File: src/rtl/branch_resolve_ctrl.sv
// ---------------------------------------------------------------------------
// branch_resolve_ctrl
//
// Sequences the ID-stage branch comparator of the pipelined MIPS core.
// The block checks the branch source registers against the EX/MEM/WB
// destinations and stalls IF/ID long enough for the producer to reach a
// forwardable stage. It selects the comparator operand sources and drives
// the comparator op code. The comparator result becomes a one-cycle
// redirect/flush pulse. A saturating counter records branch stall cycles.
//
// Ports
//   clk, rst_n           : clock (rising edge), async active-low reset
//   BranchValid          : ID stage holds a conditional branch
//   BranchOp[2:0]        : 000 BEQ, 001 BGEZ, 010 BGTZ, 011 BLEZ,
//                          100 BLTZ, 101 BNE (110/111 are treated as no-ops)
//   Rs, Rt [4:0]         : branch sources (Rt is only used by BEQ/BNE)
//   EX_*/MEM_*/WB_*      : downstream writeback enables, load flags and
//                          destination registers
//   Flush                : external flush; aborts a pending branch
//   CmpResult            : comparator result
//   CmpControl[2:0]      : op code to the comparator
//   ForwardA/B[1:0]      : 00 regfile, 01 MEM ALU result, 10 WB result
//   Stall                : freeze PC and IF/ID
//   Taken                : redirect PC to the branch target and flush IF/ID
//   StallCount[CNT_W-1:0]: saturating count of branch stall cycles
// ---------------------------------------------------------------------------
module branch_resolve_ctrl #(
  parameter int CNT_W = 16
) (
  input  logic             clk,
  input  logic             rst_n,
  input  logic             BranchValid,
  input  logic [2:0]       BranchOp,
  input  logic [4:0]       Rs,
  input  logic [4:0]       Rt,
  input  logic             EX_RegWrite,
  input  logic             EX_MemRead,
  input  logic [4:0]       EX_Rd,
  input  logic             MEM_RegWrite,
  input  logic             MEM_MemRead,
  input  logic [4:0]       MEM_Rd,
  input  logic             WB_RegWrite,
  input  logic [4:0]       WB_Rd,
  input  logic             Flush,
  input  logic             CmpResult,
  output logic [2:0]       CmpControl,
  output logic [1:0]       ForwardA,
  output logic [1:0]       ForwardB,
  output logic             Stall,
  output logic             Taken,
  output logic [CNT_W-1:0] StallCount
);

  localparam logic [0:0] IDLE = 1'b0;
  localparam logic [0:0] WAIT = 1'b1;

  // Classify one operand against the pipeline. The result is packed as
  // {match, pos[1:0], need[1:0]}. Here pos is the producer's distance from
  // WB (EX=2, MEM=1, WB=0), and need is the number of stall cycles required.
  function automatic logic [4:0] classify(
    input logic       chk,
    input logic [4:0] r,
    input logic       ex_w,
    input logic       ex_m,
    input logic [4:0] ex_rd,
    input logic       mem_w,
    input logic       mem_m,
    input logic [4:0] mem_rd,
    input logic       wb_w,
    input logic [4:0] wb_rd
  );
    logic [4:0] c;
    c = 5'b0;
    if (chk && (r != 5'd0)) begin
      if (ex_w && (ex_rd == r)) begin
        c = ex_m ? {1'b1, 2'd2, 2'd2} : {1'b1, 2'd2, 2'd1};
      end else if (mem_w && (mem_rd == r)) begin
        c = mem_m ? {1'b1, 2'd1, 2'd1} : {1'b1, 2'd1, 2'd0};
      end else if (wb_w && (wb_rd == r)) begin
        c = {1'b1, 2'd0, 2'd0};
      end
    end
    return c;
  endfunction

  // The forward select depends on where the producer sits once the branch
  // has waited `need` cycles. If the producer is in MEM, the ALU result is
  // forwarded (01). If it is in WB, the WB result is forwarded (10). If it
  // has already retired, the register file holds the value (00). With
  // need=0 this gives the live same-cycle selection.
  function automatic logic [1:0] fwd_sel(input logic [4:0] c, input logic [1:0] need);
    logic [2:0] d;
    logic [1:0] f;
    d = {1'b0, c[3:2]} - {1'b0, need};
    f = 2'b00;
    if (c[4]) begin
      if (d == 3'd1) begin
        f = 2'b01;
      end else if (d == 3'd0) begin
        f = 2'b10;
      end
    end
    return f;
  endfunction

  logic [0:0] state, next_state;
  logic [1:0] cnt, next_cnt;
  logic [2:0] cap_op;
  logic [1:0] cap_fwd_a, cap_fwd_b;
  logic       capture;
  logic       op_valid, use_rt;
  logic [4:0] cls_a, cls_b;
  logic [1:0] need_max;
  logic [1:0] fwd_a, fwd_b;

  assign op_valid = (BranchOp <= 3'b101);
  assign use_rt   = (BranchOp == 3'b000) || (BranchOp == 3'b101);

  assign cls_a = classify(1'b1, Rs, EX_RegWrite, EX_MemRead, EX_Rd,
                          MEM_RegWrite, MEM_MemRead, MEM_Rd, WB_RegWrite, WB_Rd);
  assign cls_b = classify(use_rt, Rt, EX_RegWrite, EX_MemRead, EX_Rd,
                          MEM_RegWrite, MEM_MemRead, MEM_Rd, WB_RegWrite, WB_Rd);

  assign need_max = (cls_a[1:0] > cls_b[1:0]) ? cls_a[1:0] : cls_b[1:0];
  assign fwd_a    = fwd_sel(cls_a, need_max);
  assign fwd_b    = fwd_sel(cls_b, need_max);

  // Mealy output and next-state logic. All outputs are forced to their
  // reset values while rst_n is low. This makes a reset during WAIT clear
  // them immediately, without waiting for an edge.
  always_comb begin
    Stall      = 1'b0;
    Taken      = 1'b0;
    ForwardA   = 2'b00;
    ForwardB   = 2'b00;
    CmpControl = 3'b000;
    next_state = state;
    next_cnt   = cnt;
    capture    = 1'b0;
    if (rst_n) begin
      case (state)
        IDLE: begin
          CmpControl = BranchOp;
          if (BranchValid && op_valid && !Flush) begin
            if (need_max == 2'd0) begin
              ForwardA = fwd_a;
              ForwardB = fwd_b;
              Taken    = CmpResult;
            end else begin
              Stall      = 1'b1;
              capture    = 1'b1;
              next_cnt   = need_max - 2'd1;
              next_state = WAIT;
            end
          end
        end
        WAIT: begin
          CmpControl = cap_op;
          ForwardA   = cap_fwd_a;
          ForwardB   = cap_fwd_b;
          if (Flush) begin
            next_state = IDLE;
          end else if (cnt != 2'd0) begin
            Stall    = 1'b1;
            next_cnt = cnt - 2'd1;
          end else begin
            Taken      = CmpResult;
            next_state = IDLE;
          end
        end
        default: next_state = IDLE;
      endcase
    end
  end

  // State, captured branch context and the saturating stall counter.
  always_ff @(posedge clk or negedge rst_n) begin
    if (!rst_n) begin
      state      <= IDLE;
      cnt        <= 2'd0;
      cap_op     <= 3'b000;
      cap_fwd_a  <= 2'b00;
      cap_fwd_b  <= 2'b00;
      StallCount <= '0;
    end else begin
      state <= next_state;
      cnt   <= next_cnt;
      if (capture) begin
        cap_op    <= BranchOp;
        cap_fwd_a <= fwd_a;
        cap_fwd_b <= fwd_b;
      end
      if (Stall && (StallCount != {CNT_W{1'b1}})) begin
        StallCount <= StallCount + {{(CNT_W-1){1'b0}}, 1'b1};
      end
    end
  end

endmodule

File: config.mk
export PLATFORM = asap7
export DESIGN_NAME = branch_resolve_ctrl
export DESIGN_NICKNAME = d
export VERILOG_FILES = /design/src/rtl/branch_resolve_ctrl.sv
export SDC_FILE = /design/constraint.sdc
export NUM_CORES = 1
export LEC_CHECK = 0
export ABC_AREA = 1
export BUFFER_PORTS_ARGS = -buffer_cell BUFx2_ASAP7_75t_R
export CORE_MARGIN = 2
export CORE_UTILIZATION = 55
export CORNER = WC
export CTS_CLUSTER_SIZE = 16
export DETAILED_ROUTE_END_ITERATION = 10
export HOLD_SLACK_MARGIN = 15.0
export PLACE_DENSITY_LB_ADDON = 0.25
export SLEW_MARGIN = 20
export SYNTH_ARGS = -nofsm -noshare
export SYNTH_HDL_FRONTEND = slang
export SYNTH_SLANG_ARGS = --single-unit
File: constraint.sdc
# times in ps, capacitances in fF
create_clock -name clk -period 1580 [get_ports clk]
set_input_delay 237 -clock clk [delete_from_list [all_inputs] [get_ports clk]]
set_output_delay 237 -clock clk [all_outputs]
set_load 1 [all_outputs]
File: asap7_excerpts/config.mk
# Some lines of asap7/config.mk
# A value set with ?= is a default, which the design's own settings replace.
export DONT_USE_CELLS          = *x1p*_ASAP7* *xp*_ASAP7*
export DONT_USE_CELLS          += SDF* ICG*
export MIN_ROUTING_LAYER       ?= M2
export MIN_CLK_ROUTING_LAYER   ?= M4
export MAX_ROUTING_LAYER       ?= M7
File: asap7_excerpts/tech.lef
# Some lines of asap7/lef/asap7_tech_1x_201209.lef
LAYER M1
  TYPE ROUTING ;
  DIRECTION VERTICAL ;
  PITCH 0.036 ;
  WIDTH 0.018 ;
END M1
LAYER M2
  TYPE ROUTING ;
  DIRECTION HORIZONTAL ;
  WIDTH 0.018 ;
  PITCH 0.045 0.036 ;
END M2
LAYER M3
  TYPE ROUTING ;
  DIRECTION VERTICAL ;
  PITCH 0.036 ;
  WIDTH 0.018 ;
END M3
LAYER M4
  TYPE ROUTING ;
  DIRECTION HORIZONTAL ;
  PITCH 0.048 ;
  WIDTH 0.024 ;
END M4
LAYER M5
  TYPE ROUTING ;
  DIRECTION VERTICAL ;
  PITCH 0.048 ;
  WIDTH 0.024 ;
END M5
LAYER M6
  TYPE ROUTING ;
  DIRECTION HORIZONTAL ;
  PITCH 0.064 ;
  WIDTH 0.032 ;
END M6
LAYER M7
  TYPE ROUTING ;
  DIRECTION VERTICAL ;
  PITCH 0.064 ;
  WIDTH 0.032 ;
  TYPE ROUTING ;
  DIRECTION VERTICAL ;
END M7
# Some lines of asap7/lef/asap7sc7p5t_28_R_1x_220121a.lef
SITE asap7sc7p5t
  CLASS CORE ;
  SIZE 0.054 BY 0.270 ;
END asap7sc7p5t
File: asap7_excerpts/setRC.tcl
# Some lines of asap7/setRC.tcl
# kohm/um and fF/um, for estimates until the routed wires are extracted.
set_layer_rc -layer M2 -resistance 4.62311E-02 -capacitance 1.84542E-01
set_layer_rc -layer M3 -resistance 3.63251E-02 -capacitance 1.53955E-01
set_layer_rc -layer M4 -resistance 2.03083E-02 -capacitance 1.89434E-01
set_layer_rc -layer M5 -resistance 1.93005E-02 -capacitance 1.71593E-01
set_layer_rc -layer M6 -resistance 1.18619E-02 -capacitance 1.76146E-01
set_layer_rc -layer M7 -resistance 1.25311E-02 -capacitance 1.47030E-01
set_wire_rc -signal -resistance 3.23151E-02 -capacitance 1.73323E-01
set_wire_rc -clock -resistance 5.13971E-02 -capacitance 1.44549E-01
File: asap7_excerpts/cells.lib
/* An excerpt, not the whole library; the values are those that the flow read. Cells: for some kinds
   of gate, the type with the most instances after synthesis of run 1. Some cells of the worst setup
   path after layout of run 1 are included. Delay tables are given for some arcs of that path, cut
   to the rows and columns near its slews and loads. Where several tables fit an arc's edges, the
   slowest sets its delay; tables that set no delay on this path are left out. All files have the
   units and conditions of the first. Other cells, attributes and tables are omitted. */
/* asap7/lib/NLDM/asap7sc7p5t_AO_RVT_SS_nldm_211120.lib.gz */
library (asap7sc7p5t_AO_RVT_SS_nldm_211120) {
  delay_model : table_lookup;
  capacitive_load_unit (1,ff);
  leakage_power_unit : "1pW";
  time_unit : "1ps";
  voltage_unit : "1V";
  nom_temperature : 100;
  nom_voltage : 0.63;
  operating_conditions (PVT_0P63V_100C) {
    process : 1;
    temperature : 100;
    voltage : 0.63;
  }
  lu_table_template (delay_template_7x7_x1) {
    variable_1 : input_net_transition;
    variable_2 : total_output_net_capacitance;
  }
  cell (AOI21x1_ASAP7_75t_R) {
    area : 0.11664;
    pin (Y) {
      direction : output;
      function : "(!A1 * !B) + (!A2 * !B)";
      max_capacitance : 23.04;
      timing () {
        related_pin : "A2";
        timing_sense : negative_unate;
        timing_type : combinational;
        cell_rise (delay_template_7x7_x1) {
          index_1 ("20, 40, 80");
          index_2 ("0.36, 0.72");
          values ( \
            "16.424, 18.8221", \
            "19.9613, 22.8421", \
            "24.6821, 28.2825" \
          );
        }
      }
    }
    pin (A1) {
      direction : input;
      capacitance : 1.02945;
    }
    pin (A2) {
      direction : input;
      capacitance : 0.885352;
    }
    pin (B) {
      direction : input;
      capacitance : 1.06635;
    }
  }
}
/* asap7/lib/NLDM/asap7sc7p5t_INVBUF_RVT_SS_nldm_220122.lib.gz */
library (asap7sc7p5t_INVBUF_RVT_SS_nldm_211120) {
  lu_table_template (delay_template_7x7_x1) {
    variable_1 : input_net_transition;
    variable_2 : total_output_net_capacitance;
  }
  cell (BUFx2_ASAP7_75t_R) {
    area : 0.0729;
    pin (Y) {
      direction : output;
      function : "A";
      max_capacitance : 92.16;
      timing () {
        related_pin : "A";
        timing_sense : positive_unate;
        timing_type : combinational;
        cell_fall (delay_template_7x7_x1) {
          index_1 ("20, 40");
          index_2 ("1.44, 2.88");
          values ( \
            "32.9584, 37.607", \
            "39.9892, 44.6455" \
          );
        }
      }
    }
    pin (A) {
      direction : input;
      capacitance : 0.5065;
    }
  }
  cell (INVx1_ASAP7_75t_R) {
    area : 0.04374;
    leakage_power () {
      value : 707.158;
    }
    pin (Y) {
      direction : output;
      function : "!A";
      max_capacitance : 46.08;
    }
    pin (A) {
      direction : input;
      capacitance : 0.578766;
    }
  }
  cell (INVx2_ASAP7_75t_R) {
    area : 0.05832;
    pin (Y) {
      direction : output;
      function : "!A";
      max_capacitance : 92.16;
      timing () {
        related_pin : "A";
        timing_sense : negative_unate;
        timing_type : combinational;
        cell_fall (delay_template_7x7_x1) {
          index_1 ("80, 160");
          index_2 ("1.44, 2.88, 5.76");
          values ( \
            "23.0666, 31.2309, 43.3065", \
            "31.041, 42.288, 59.2652" \
          );
        }
      }
    }
    pin (A) {
      direction : input;
      capacitance : 1.10936;
    }
  }
}
/* asap7/lib/NLDM/asap7sc7p5t_OA_RVT_SS_nldm_211120.lib.gz */
library (asap7sc7p5t_OA_RVT_SS_nldm_211120) {
  lu_table_template (delay_template_7x7_x1) {
    variable_1 : input_net_transition;
    variable_2 : total_output_net_capacitance;
  }
  cell (OAI21x1_ASAP7_75t_R) {
    area : 0.11664;
    leakage_power () {
      value : 1909.21;
    }
    pin (Y) {
      direction : output;
      function : "(!A1 * !A2) + (!B)";
      max_capacitance : 46.08;
      timing () {
        related_pin : "A1";
        timing_sense : negative_unate;
        timing_type : combinational;
        cell_rise (delay_template_7x7_x1) {
          index_1 ("10, 20, 40, 80");
          index_2 ("2.88, 5.76");
          values ( \
            "30.4519, 48.7132", \
            "33.5061, 51.8059", \
            "39.6214, 58.0573", \
            "51.4414, 71.398" \
          );
        }
      }
    }
    pin (A1) {
      direction : input;
      capacitance : 1.02824;
    }
    pin (A2) {
      direction : input;
      capacitance : 0.874367;
    }
    pin (B) {
      direction : input;
      capacitance : 1.16756;
    }
  }
}
/* asap7/lib/NLDM/asap7sc7p5t_SIMPLE_RVT_SS_nldm_211120.lib.gz */
library (asap7sc7p5t_SIMPLE_RVT_SS_nldm_211120) {
  lu_table_template (delay_template_7x7_x1) {
    variable_1 : input_net_transition;
    variable_2 : total_output_net_capacitance;
  }
  cell (NAND2x1_ASAP7_75t_R) {
    area : 0.08748;
    leakage_power () {
      value : 1019.9;
    }
    pin (Y) {
      direction : output;
      function : "(!A) + (!B)";
      max_capacitance : 46.08;
    }
    pin (A) {
      direction : input;
      capacitance : 0.924899;
    }
    pin (B) {
      direction : input;
      capacitance : 0.924444;
    }
  }
  cell (NAND3x1_ASAP7_75t_R) {
    area : 0.16038;
    pin (Y) {
      direction : output;
      function : "(!A) + (!B) + (!C)";
      max_capacitance : 46.08;
      timing () {
        related_pin : "B";
        timing_sense : negative_unate;
        timing_type : combinational;
        cell_fall (delay_template_7x7_x1) {
          index_1 ("80, 160");
          index_2 ("1.44, 2.88");
          values ( \
            "29.51, 38.3222", \
            "36.4948, 48.3528" \
          );
        }
      }
    }
    pin (A) {
      direction : input;
      capacitance : 1.2053;
    }
    pin (B) {
      direction : input;
      capacitance : 1.17111;
    }
    pin (C) {
      direction : input;
      capacitance : 1.11928;
    }
  }
  cell (NOR2x1_ASAP7_75t_R) {
    area : 0.08748;
    leakage_power () {
      value : 1352.53;
    }
    pin (Y) {
      direction : output;
      function : "(!A * !B)";
      max_capacitance : 46.08;
    }
    pin (A) {
      direction : input;
      capacitance : 0.940205;
    }
    pin (B) {
      direction : input;
      capacitance : 0.955654;
    }
  }
  cell (NOR3x2_ASAP7_75t_R) {
    area : 0.2916;
    pin (Y) {
      direction : output;
      function : "(!A * !B * !C)";
      max_capacitance : 92.16;
      timing () {
        related_pin : "B";
        timing_sense : negative_unate;
        timing_type : combinational;
        cell_fall (delay_template_7x7_x1) {
          index_1 ("40, 80");
          index_2 ("2.88, 5.76");
          values ( \
            "30.9461, 38.4851", \
            "42.3594, 52.1988" \
          );
        }
      }
    }
    pin (A) {
      direction : input;
      capacitance : 2.50344;
    }
    pin (B) {
      direction : input;
      capacitance : 2.43679;
    }
    pin (C) {
      direction : input;
      capacitance : 2.24021;
    }
  }
  cell (XNOR2x2_ASAP7_75t_R) {
    area : 0.16038;
    pin (Y) {
      direction : output;
      function : "(A * B) + (!A * !B)";
      max_capacitance : 92.16;
      timing () {
        related_pin : "A";
        timing_sense : negative_unate;
        timing_type : combinational;
        when : "!B";
        cell_fall (delay_template_7x7_x1) {
          index_1 ("10, 20, 40");
          index_2 ("1.44, 2.88, 5.76");
          values ( \
            "52.5217, 58.1019, 67.1152", \
            "55.9613, 61.532, 70.52", \
            "62.1239, 67.681, 76.6786" \
          );
        }
      }
    }
    pin (A) {
      direction : input;
      capacitance : 0.902191;
    }
    pin (B) {
      direction : input;
      capacitance : 0.858791;
    }
  }
  cell (XOR2x2_ASAP7_75t_R) {
    area : 0.16038;
    leakage_power () {
      value : 3291.53;
    }
    pin (Y) {
      direction : output;
      function : "(A * !B) + (!A * B)";
      max_capacitance : 92.16;
    }
    pin (A) {
      direction : input;
      capacitance : 0.847255;
    }
    pin (B) {
      direction : input;
      capacitance : 0.901156;
    }
  }
}
# Cells and area after synthesis of run 1, for the excerpt's cell types
# synth_cells_by_type
cell_type,count,area_um2
INVx1,50,2.187
NOR2x1,37,3.237
XOR2x2,33,5.293
NAND2x1,32,2.799
OAI21x1,29,3.383
AOI21x1,18,2.100
XNOR2x2,15,2.406
NAND3x1,14,2.245
INVx2,3,0.175
BUFx2,2,0.146
NOR3x2,1,0.292
types not in the excerpt (16),103,19.012
all cells,337,43.273

# Slew, load and delay along the final worst setup path of run 1
# With extracted wires. A load is pins plus wire; the timer also models wire resistance, so a delay can differ from the table's value at that load.
# layout_path_start
kind,in2out
port_arrival_ps,237.0
# layout_path_arcs
cell_type,pins,edges,input_wire_delay_ps,in_slew_ps,load_cap_fF,cell_delay_ps,t_out_ps
BUFx2,A->Y,rise->rise,0.0,0.2,3.91,31.2,268.3
XNOR2x2,A->Y,rise->fall,0.2,34.5,0.96,58.6,327.1
NAND2x1,A->Y,fall->rise,0.1,16.2,4.47,43.3,370.5
NOR3x2,B->Y,rise->fall,0.3,75.6,4.25,45.6,416.4
NAND2x2,B->Y,fall->rise,0.3,44.8,1.78,25.7,442.3
INVx1,A->Y,rise->fall,0.1,39.3,1.70,24.8,467.2
OAI21x1,A1->Y,fall->rise,0.1,26.7,5.67,53.1,520.4
NAND3x1,B->Y,rise->fall,0.3,93.9,2.00,34.3,555.1
AOI21x1,A2->Y,fall->rise,0.1,43.9,0.57,22.1,577.3
BUFx2,A->Y,rise->rise,0.0,25.1,20.25,90.3,667.7
INVx2,A->Y,rise->fall,4.4,159.5,1.16,28.8,700.9
BUFx2,A->Y,fall->fall,0.1,34.2,1.36,37.6,738.6
# layout_capture
arrival_ps,738.8
t_required_ps,1343.0
path_slack_ps,604.2

==> qor.txt, run 1 <==
Yosys top cell by area -> DFFASRHQNx1
# fillers -> 450
Most frequent cell after synthesis -> INVx1
Reg2reg end -> StallCount[5]
Vias -> 2917
Final Slew Violations -> 0
Clock Sinks -> 26
CTS tree -> done
FMAX -> 1020 MHz
GPL Wtd Cong -> 0.553
Die Y -> 12.9 um
Dominant synthesized flop cell -> DFFASRHQNx1
Global Route M3 Usage -> 0.125
Cts hold-fix bufs -> 0
Share of layout cells above drive strength 1 -> 0.405
M2 usage -> 0.127
Crit path top cell by count -> BUFx2
Design Area, Final -> 50.9 um^2
WL M3 -> 377 um
First-pass GRT wire length -> 1350 um
Fin Setup TNS -> 0 ps
Clock slew at reported path FFs -> 77 ps
Post-CTS Setup Inserts -> 0
Main area contributors after synthesis -> DFFASRHQNx1 (23%), XOR2x2 (12%), NAND2x2 (8.1%), OAI21x1 (7.8%), NOR2x1 (7.5%)
Max FO, Critical Path -> 19
Synth top cells by count -> INVx1 (50), NOR2x1 (37), XOR2x2 (33)
Routed length per instance -> 1.64 um
Via density -> 5.94
Synth top area share -> 0.228
R2R Setup Slk -> 874 ps
Unique masters post-synth -> 27
Crit-path slowest cell -> BUFx2
Crit path from -> Rt[2]
Clock power frac -> 0.218
Hold path start -> cnt[0]
M2 WL -> 297 um
Number of nets with antenna violations after routing -> 0
DP HPWL -> 710 um
CP peak stage delay -> 90 ps
Core footprint -> 76.0 um^2
Worst-path cell chain -> BUFx2 > XNOR2x2 > NAND2x1 > NOR3x2 > NAND2x2 > INVx1 > OAI21x1 > NAND3x1 > AOI21x1 > BUFx2 > INVx2 > BUFx2
Crit. End Element -> output port
P per Cell Area -> 595 nW/um^2
Drt drc -> 0
Crit path DAT -> 739 ps
Synthesized instance count -> 337
Cells on Worst Hold Path -> 1
Min-Delay Path Class -> register to register
CTS max path bufs -> 2
Sw Ratio -> 0.390
Port buffer count -> 62
H-tree depth -> 1
Die area -> 166 um^2
M4 WL post-DR -> 99 um
Sequential Power Share -> 0.350
Syn. warnings -> 1
Post-synth ARST share -> 1.00
CTS buffer count -> 3
Clock skew -> 11.5 ps
Pin count of the biggest net entering global routing -> 27
Seq/Total Area, Yosys -> 0.228
Slew Limit Headroom -> 0.319
Num ports -> 63
Setup repair after global routing missed its margin -> false
Reg area -> 9.86 um^2
Min cycle time layout -> 976 ps
Leakage power -> 584 nW
Max cap viols -> 0
Worst Hold End -> cnt[0]
Final wirelength -> 806 um
Post_cts resized -> 0
Top Usage Layer GRT -> M2
Placed Area -> 50.3 um^2
M4 usage -> 0.0308
Comb pwr share -> 0.432
Syn Std Cell Area -> 43.3 um^2
P_sw -> 0.0000118 W
Area Growth Syn to Fin -> 17.6%
Nets -> 466
Initial DRC Count -> 45
Site Rows -> 32
Synthesized flop and latch total -> 26
Starting Density -> 0.569
Hold Violations, Final -> 0
Clk Latency, worst-skew pair -> 79 ps
Measured slew at the worst slew-check pin -> 218 ps
Total grt overflow -> 0
Root Buffer -> BUFx2
Outcome -> completed
WS Path Type -> primary input to output port
Syn_area_per_cell -> 0.128 um^2
RR Startpoint -> StallCount[0]
Multi-input logic area -> 30.3 um^2
DRT Pass-1 Iters -> 2
Required time worst endpoint -> 1343 ps
Maximum vdd drop -> 0.000435 V
Final setup fails -> 0
Worst Setup Start Kind -> primary input
Die extent in x -> 12.9 um
Number of global-route vias before repair -> 2913
Final Cycle Share -> 0.618
Diode count -> 0
Pint -> 0.0000179 W
R2R cell count -> 13
GR Util All Layers -> 0.0613
-- cell usage in the layout, fill, tap and decap left out, types with 15 or more instances in the layout --
master	count
AND2x2	15
AOI21x1	18
BUFx2	68
DFFASRHQNx1	26
INVx1	50
NAND2x1	32
NAND2x2	24
NOR2x1	37
OAI21x1	29
TIEHIx1	26
XNOR2x2	15
XOR2x2	33
-- worst max-delay path by stage --
| stage | cells after the start | slack, ps | endpoint |
|---|---|---|---|
| finish | 12 | 604 | Stall |
| global route | 12 | 581 | Stall |
| CTS | 12 | 605 | Stall |
| detailed placement | 12 | 605 | Stall |
| global placement | 12 | 612 | Stall |
| floorplan | 10 | 727 | Stall |
-- sequential cells by signal, indices dropped and copies added (netlist names) --
register,count
cap_fwd_a,2
cap_op,3
cnt,2
StallCount,16
state,1
cap_fwd_b,2
-- power by group through the flow --
stage / Sequential (W) / Clock (W) / Combinational, W
global placement: 0.0000109 / 0 / 0.0000129
detailed placement: 0.0000109 / 0 / 0.0000132
floorplan: 0.0000108 / 0 / 0.00000956
global route: 0.0000107 / 0.00000703 / 0.0000138
finish: 0.0000106 / 0.00000659 / 0.0000131
CTS: 0.0000106 / 0.00000668 / 0.0000132
-- metrics by stage --
step	cells	total power [W]	util	hold WS (ps)	setup WS (ps)
global placement	485	0.0000238	0.661	90.2	612
CTS	489	0.0000305	0.665	91.5	605
floorplan	362	0.0000204	-	86.1	727
finish	491	0.0000303	0.669	91.7	604
global route	491	0.0000315	0.669	93.5	581
detailed placement	485	0.0000241	0.661	90.1	605
-- critical path: cells and delay by family --
kind            cells  cell delay [ps]
simple gates        4              149
xor+xnor            1               59
compound gates      2               75
buf+inv             5              213
-- per-layer routing --
layer | up-vias | part of all wire
M3 | 140 | 0.47
M5 | 0 | 0.038
M4 | 25 | 0.12
M6 | 0 | 0
M2 | 1552 | 0.37
M1 | 1200 | -
M7 | - | 0
-- final cells by class --
cell class | instances | area share
Sequential cell | 26 | 0.194
Timing Repair Buffer | 67 | 0.0989
Tie cell | 26 | 0.0223
Multi-Input combinational cell | 251 | 0.596
Inverter | 53 | 0.0464
Clock buffer | 3 | 0.00430
Clock inverter | 1 | 0.00143
Tap cell | 64 | 0.0367
-- logic make-up after synthesis --
group | synth area share
AO/OA/AOI/OAI | 0.168
XOR/XNOR | 0.178
buffers and inverters | 0.0701
flip-flops | 0.228
other | 0.00101
AND/OR/NAND/NOR | 0.355
(Power assumes the default switching activity.)
==> run 2, diff against run 1 <==
==> constraint.sdc (replaced) <==
# times in ps, capacitances in fF
create_clock -name clk -period 945 [get_ports clk]
set_input_delay 141.75 -clock clk [delete_from_list [all_inputs] [get_ports clk]]
set_output_delay 141.75 -clock clk [all_outputs]
set_load 1 [all_outputs]
==> run 2 against run 1 <==
Die area did not move. Clock power rose by 67%. Combinational power rose by 63%. Routed wire length fell by 2.5%. Sequential power rose by 67%. Non-clock buffer count did not move. Sequential share of layout area rose by 0.056 points. Final cell count did not move. Critical path depth rose by 1. Count of clock-buffer cells in the layout did not move.
==> qor.txt, run 2 (synthesis gave the netlist of run 1 again) <==
Outcome -> completed (unchanged)
Post-CTS Setup Inserts -> 0 (unchanged)
Number of nets with antenna violations after routing -> 0 (unchanged)
Port buffer count -> 62 (unchanged)
Max reg flops -> 16 (unchanged)
GPL Wtd Cong -> 0.545 (was 0.553)
R2R Setup Slk -> 285 ps (was 874 ps)
Clk Latency, worst-skew pair -> 79 ps (about the same)
CTS buffer count -> 3 (unchanged)
Slew Limit Headroom -> 0.376 (was 0.319)
Crit path DAT -> 596 ps (was 739 ps)
Cts hold-fix bufs -> 0 (unchanged)
RR Startpoint -> StallCount[0] (unchanged)
Die extent in x -> 12.9 um (unchanged)
WS Path Type -> primary input to output port (unchanged)
Pin count of the biggest net entering global routing -> 22 (was 27)
Share of layout cells above drive strength 1 -> 0.405 (unchanged)
Maximum vdd drop -> 0.000514 V (was 0.000435 V)
P per Cell Area -> 984 nW/um^2 (was 595 nW/um^2)
Min-Delay Path Class -> primary input to asynchronous set/reset pin (was register to register)
Starting Density -> 0.569 (unchanged)
Min cycle time layout -> 738 ps
CTS max path bufs -> 2 (unchanged)
Setup repair after global routing missed its margin -> false (unchanged)
First-pass GRT wire length -> 1320 um (was 1350 um)
Die area -> 166 um^2 (unchanged)
Root Buffer -> BUFx2 (unchanged)
Hold Violations, Final -> 0 (unchanged)
Diode count -> 0 (unchanged)
Final wirelength -> 786 um (was 806 um)
Worst Setup Start Kind -> primary input (unchanged)
Final setup fails -> 0 (unchanged)
Hold WS -> 49.4 ps (was 91.7 ps)
Core footprint -> 76.0 um^2 (unchanged)
FMAX -> 1360 MHz
Fin Setup TNS -> 0 ps (unchanged)
Required time worst endpoint -> 803 ps (was 1343 ps)
Clock slew at reported path FFs -> 74 ps (was 77 ps)
Max FO, Critical Path -> 5 (was 19)
Nets -> 466 (unchanged)
Design Area, Final -> 50.7 um^2 (was 50.9 um^2)
Num ports -> 63 (unchanged)
Largest regs -> StallCount (16), cap_op (3) (unchanged)
DP HPWL -> 699 um (was 710 um)
Commonest non-fill, non-tap cells in the layout -> BUFx2 (70), INVx1 (50), NOR2x1 (37) (was BUFx2 (68), INVx1 (50), NOR2x1 (37))
Reg with most FFs -> StallCount (unchanged)
H-tree depth -> 1 (unchanged)
Vias -> 2928 (was 2917)
Post_cts resized -> 0 (unchanged)
Commonest non-fill, non-tap cell in the layout -> BUFx2 (unchanged)
GR Util All Layers -> 0.0595 (was 0.0613)
Routed length per instance -> 1.60 um (was 1.64 um)
# fillers -> 438 (was 450)
Placed Area -> 50.4 um^2 (was 50.3 um^2)
Die Y -> 12.9 um (unchanged)
Site Rows -> 32 (unchanged)
DRT Pass-1 Iters -> 3 (was 2)
Drt drc -> 0 (unchanged)
Measured slew at the worst slew-check pin -> 200 ps (was 218 ps)
Clock Sinks -> 26 (unchanged)
Max cap viols -> 0 (unchanged)
Number of global-route vias before repair -> 2839 (was 2913)
Initial DRC Count -> 50 (was 45)
Reg2reg end -> StallCount[7] (was StallCount[5])
Final Slew Violations -> 0 (unchanged)
CTS tree -> done (unchanged)
Crit. End Element -> output port (unchanged)
Total grt overflow -> 0 (unchanged)
Final Cycle Share -> 0.781
R2R cell count -> 13 (unchanged)
Via density -> 5.96 (was 5.94)
Clock skew -> 10.4 ps (was 11.5 ps)
Leakage power -> 575 nW (was 584 nW)
Area Growth Syn to Fin -> 17.3% (was 17.6%)
[run 2: cell types whose count changed in the layout (fill, tap and decap cells not counted)]
| cell | previous run | this run |
|---|---|---|
| BUFx2 | 68 | 70 |
| BUFx6f | 2 | 0 |
[run 2: worst max-delay path by stage]
stage          depth (start not counted)  startpoint  slack (ps)           to
2_1_floorplan                         10       Rs[0]         283        Stall
3_3_place_gp                          13       Rt[4]         210  ForwardA[1]
3_5_place_dp                          13       Rs[3]         206  ForwardA[1]
4_1_cts                               13       Rs[3]         206  ForwardA[1]
5_1_grt                               13       Rt[4]         177  ForwardA[0]
6_report                              13       Rt[4]         207  ForwardA[0]
[run 2: metal layers]
metal	track usage	wire (um)	vias up	share of wire
M7	0	0	-	0
M6	0	0	0	0
M5	0.0172	32	0	0.041
M4	0.0315	94	25	0.12
M3	0.114	361	131	0.46
M2	0.128	297	1572	0.38
M1	-	-	1200	-
[run 2: critical path: stages]
cell,delay (ps)
BUFx2,34
XOR2x2,45
NOR2x1,26
NAND2x2,26
NOR2x1,33
INVx1,27
NAND3x1,35
OAI21x1,44
NAND3x1,45
NOR2x1,50
NAND2x1,36
AOI21x1,17
BUFx2,35
[run 2: layout make-up]
class	count	area, um^2	area share
multi-input cells	251	30.3	0.598
flip-flops and latches	26	9.86	0.194
repair buffers	67	4.88	0.0963
inverters	53	2.36	0.0466
well taps	64	1.87	0.0368
tie cells	26	1.14	0.0224
clock buffers	3	0.219	0.00431
clock inverters	1	0.0729	0.00144
[run 2: through the flow]
stage	utilization	power, W	worst slack, ps	cells
after floorplan	-	0.0000337	283	362
after global placement	0.663	0.0000394	210	487
after detailed placement	0.663	0.0000396	206	487
after CTS	0.667	0.0000504	206	491
after global routing	0.667	0.0000520	177	491
final	0.667	0.0000499	207	491
[run 2: report_power, final]
| group | internal (W) | total, W | switching [W] |
|---|---|---|---|
| logic | 0.0000101 | 0.0000213 | 0.0000106 |
| clock network | 0.00000298 | 0.0000110 | 0.00000800 |
| registers | 0.0000168 | 0.0000177 | 0.000000854 |
==> run 3, diff against run 2 <==
==> constraint.sdc (replaced) <==
# times in ps, capacitances in fF
create_clock -name clk -period 745 [get_ports clk]
set_input_delay 111.75 -clock clk [delete_from_list [all_inputs] [get_ports clk]]
set_output_delay 111.75 -clock clk [all_outputs]
set_load 1 [all_outputs]
==> run 3 against run 2 <==
Sequential cell count unchanged. Worst hold slack got worse by 14 ps. Routed wire length is 0.76% lower. Clock power grew 26%. Non-clock buffer count up 2. First-iteration DRC count fell by 38%. Utilization rose by 0.21 points.
==> qor.txt, run 3 (synthesis gave the netlist of run 1 again) <==
M2 WL -> 277 um (was 297 um)
GPL Wtd Cong -> 0.549 (was 0.545)
Largest regs -> StallCount (16), cap_op (3) (unchanged)
Final Slew Violations -> 0 (unchanged)
Die Y -> 12.9 um (unchanged)
Reg area -> 9.86 um^2 (unchanged)
WL M3 -> 368 um (was 361 um)
Num ports -> 63 (unchanged)
Die extent in x -> 12.9 um (unchanged)
Sw Ratio -> 0.392 (was 0.390)
Area Growth Syn to Fin -> 17.6% (was 17.3%)
Pre-CTS setup slack -> 61.2 ps (was 206 ps)
Core footprint -> 76.0 um^2 (unchanged)
Final setup margin -> 65.5 ps (was 207 ps)
Clock Sinks -> 26 (unchanged)
DRT Pass-1 Iters -> 4 (was 3)
Hold WS -> 35.8 ps (was 49.4 ps)
H-tree depth -> 1 (unchanged)
Crit path from -> Rt[2] (was Rt[4])
Measured slew at the worst slew-check pin -> 142 ps (was 200 ps)
P_sw -> 0.0000248 W (was 0.0000195 W)
Required time worst endpoint -> 633 ps (was 803 ps)
RR Startpoint -> StallCount[0] (unchanged)
Via density -> 5.83 (was 5.96)
Setup repair after global routing missed its margin -> false (unchanged)
Sequential Power Share -> 0.354 (about the same)
First-pass GRT wire length -> 1310 um (was 1320 um)
Worst-path cell chain -> BUFx2 > XNOR2x2 > NAND2x1 > NOR3x2 > NAND2x2 > INVx1 > OAI21x1 > NAND3x1 > NOR2x1 > NAND3x1 > AOI21x1 > BUFx2 (was BUFx2 > XOR2x2 > NOR2x1 > NAND2x2 > NOR2x1 > INVx1 > NAND3x1 > OAI21x1 > NAND3x1 > NOR2x1 > NAND2x1 > AOI21x1 > BUFx2)
Hold Violations, Final -> 0 (unchanged)
Crit. End Element -> output port (unchanged)
M4 WL post-DR -> 108 um (was 94 um)
Crit path DAT -> 568 ps (was 596 ps)
Clock power frac -> 0.220 (about the same)
Commonest non-fill, non-tap cell in the layout -> BUFx2 (unchanged)
Commonest non-fill, non-tap cells in the layout -> BUFx2 (71), INVx1 (50), NOR2x1 (37) (was BUFx2 (70), INVx1 (50), NOR2x1 (37))
Comb pwr share -> 0.425 (was 0.426)
Vias -> 2873 (was 2928)
Reg with most FFs -> StallCount (unchanged)
CTS buffer count -> 3 (unchanged)
Clock skew -> 11.6 ps (was 10.4 ps)
Final core occ -> 0.669 (was 0.667)
Crit-path slowest cell -> XNOR2x2 (was NOR2x1)
Final wirelength -> 780 um (was 786 um)
Leakage power -> 580 nW (was 575 nW)
Min-Delay Path Class -> primary input to asynchronous set/reset pin (unchanged)
Routed length per instance -> 1.58 um (was 1.60 um)
P per Cell Area -> 1240 nW/um^2 (was 984 nW/um^2)
Final Cycle Share -> 0.912
Maximum vdd drop -> 0.000799 V (was 0.000514 V)
FMAX -> 1470 MHz
Max cap viols -> 0 (unchanged)
CTS max path bufs -> 2 (unchanged)
Starting Density -> 0.569 (unchanged)
Initial DRC Count -> 31 (was 50)
Final setup fails -> 0 (unchanged)
Min cycle time layout -> 680 ps
Die area -> 166 um^2 (unchanged)
Root Buffer -> BUFx2 (unchanged)
Share of layout cells above drive strength 1 -> 0.408 (was 0.405)
Fin Setup TNS -> 0 ps (unchanged)
Post-CTS Setup Inserts -> 0 (unchanged)
Max FO, Critical Path -> 5 (unchanged)
Slew Limit Headroom -> 0.555 (was 0.376)
Diode count -> 0 (unchanged)
GR Util All Layers -> 0.0595 (about the same)
Clk Latency, worst-skew pair -> 79 ps (about the same)
Site Rows -> 32 (unchanged)
Max reg flops -> 16 (unchanged)
Crit path buf inv count -> 3 (unchanged)
Pin count of the biggest net entering global routing -> 23 (was 22)
Total grt overflow -> 0 (unchanged)
WS Path Type -> primary input to output port (unchanged)
DP HPWL -> 700 um (was 699 um)
Port buffer count -> 62 (unchanged)
CTS tree -> done (unchanged)
Crit path max-delay family -> simple AND/OR/NAND/NOR gates (unchanged)
Drt drc -> 0 (unchanged)
Worst Setup Start Kind -> primary input (unchanged)
Outcome -> completed (unchanged)
CP peak stage delay -> 59 ps (was 50 ps)
Cts hold-fix bufs -> 0 (unchanged)
Multi-input logic area -> 30.3 um^2 (unchanged)
Post_cts resized -> 0 (unchanged)
R2R Setup Slk -> 104 ps (was 285 ps)
Number of nets with antenna violations after routing -> 0 (unchanged)
# fillers -> 466 (was 438)
Reg2reg end -> StallCount[3] (was StallCount[7])
Nets -> 468 (was 466)
Number of global-route vias before repair -> 2840 (was 2839)
R2R cell count -> 13 (unchanged)
Pint -> 0.0000379 W (was 0.0000299 W)
Clock slew at reported path FFs -> 76 ps (was 74 ps)
## run 3: metrics by stage
step,cell area [um^2],power (W),cells
global placement,50.6,0.0000498,489
CTS,50.9,0.0000640,493
floorplan,44.4,0.0000426,362
finish,50.9,0.0000633,493
global route,50.9,0.0000657,493
detailed placement,50.6,0.0000502,489
## run 3: cell type report
class                           instances  area share
Tap cell                               64      0.0367
Multi-Input combinational cell        251       0.596
Clock inverter                          1     0.00143
Clock buffer                            3     0.00430
Inverter                               53      0.0464
Timing Repair Buffer                   69      0.0991
Sequential cell                        26       0.194
Tie cell                               26      0.0223
## run 3: worst max-delay path by stage
stage,to,slack (ps),cells after the start
2_1_floorplan,StallCount[12],140,14
3_3_place_gp,ForwardB[0],70,12
3_5_place_dp,ForwardB[0],61,12
4_1_cts,ForwardB[0],61,12
5_1_grt,ForwardB[1],43,12
6_report,ForwardB[0],65,12
## run 3: power groups by stage
stage	Combinational (W)	Clock [W]	Sequential [W]
global route	0.0000283	0.0000150	0.0000225
global placement	0.0000267	0	0.0000231
CTS	0.0000271	0.0000144	0.0000224
detailed placement	0.0000271	0	0.0000231
finish	0.0000269	0.0000139	0.0000224
floorplan	0.0000198	0	0.0000229
## run 3: worst reg2reg max path: cells and delay by family, from the launching register on
family	cells	stage delay, ps
AOI/OAI and AO/OA	1	64
and+or+nand+nor	11	367
DFF	1	117
buffers and inverters	1	76
## run 3: per-layer routing
metal  up-vias  share of wire  track usage
M6           0              0            0
M4          25           0.14       0.0351
M3         126           0.47        0.119
M2        1518           0.36        0.123
M7           -              0            0
M5           0          0.033       0.0133
M1        1204              -            -
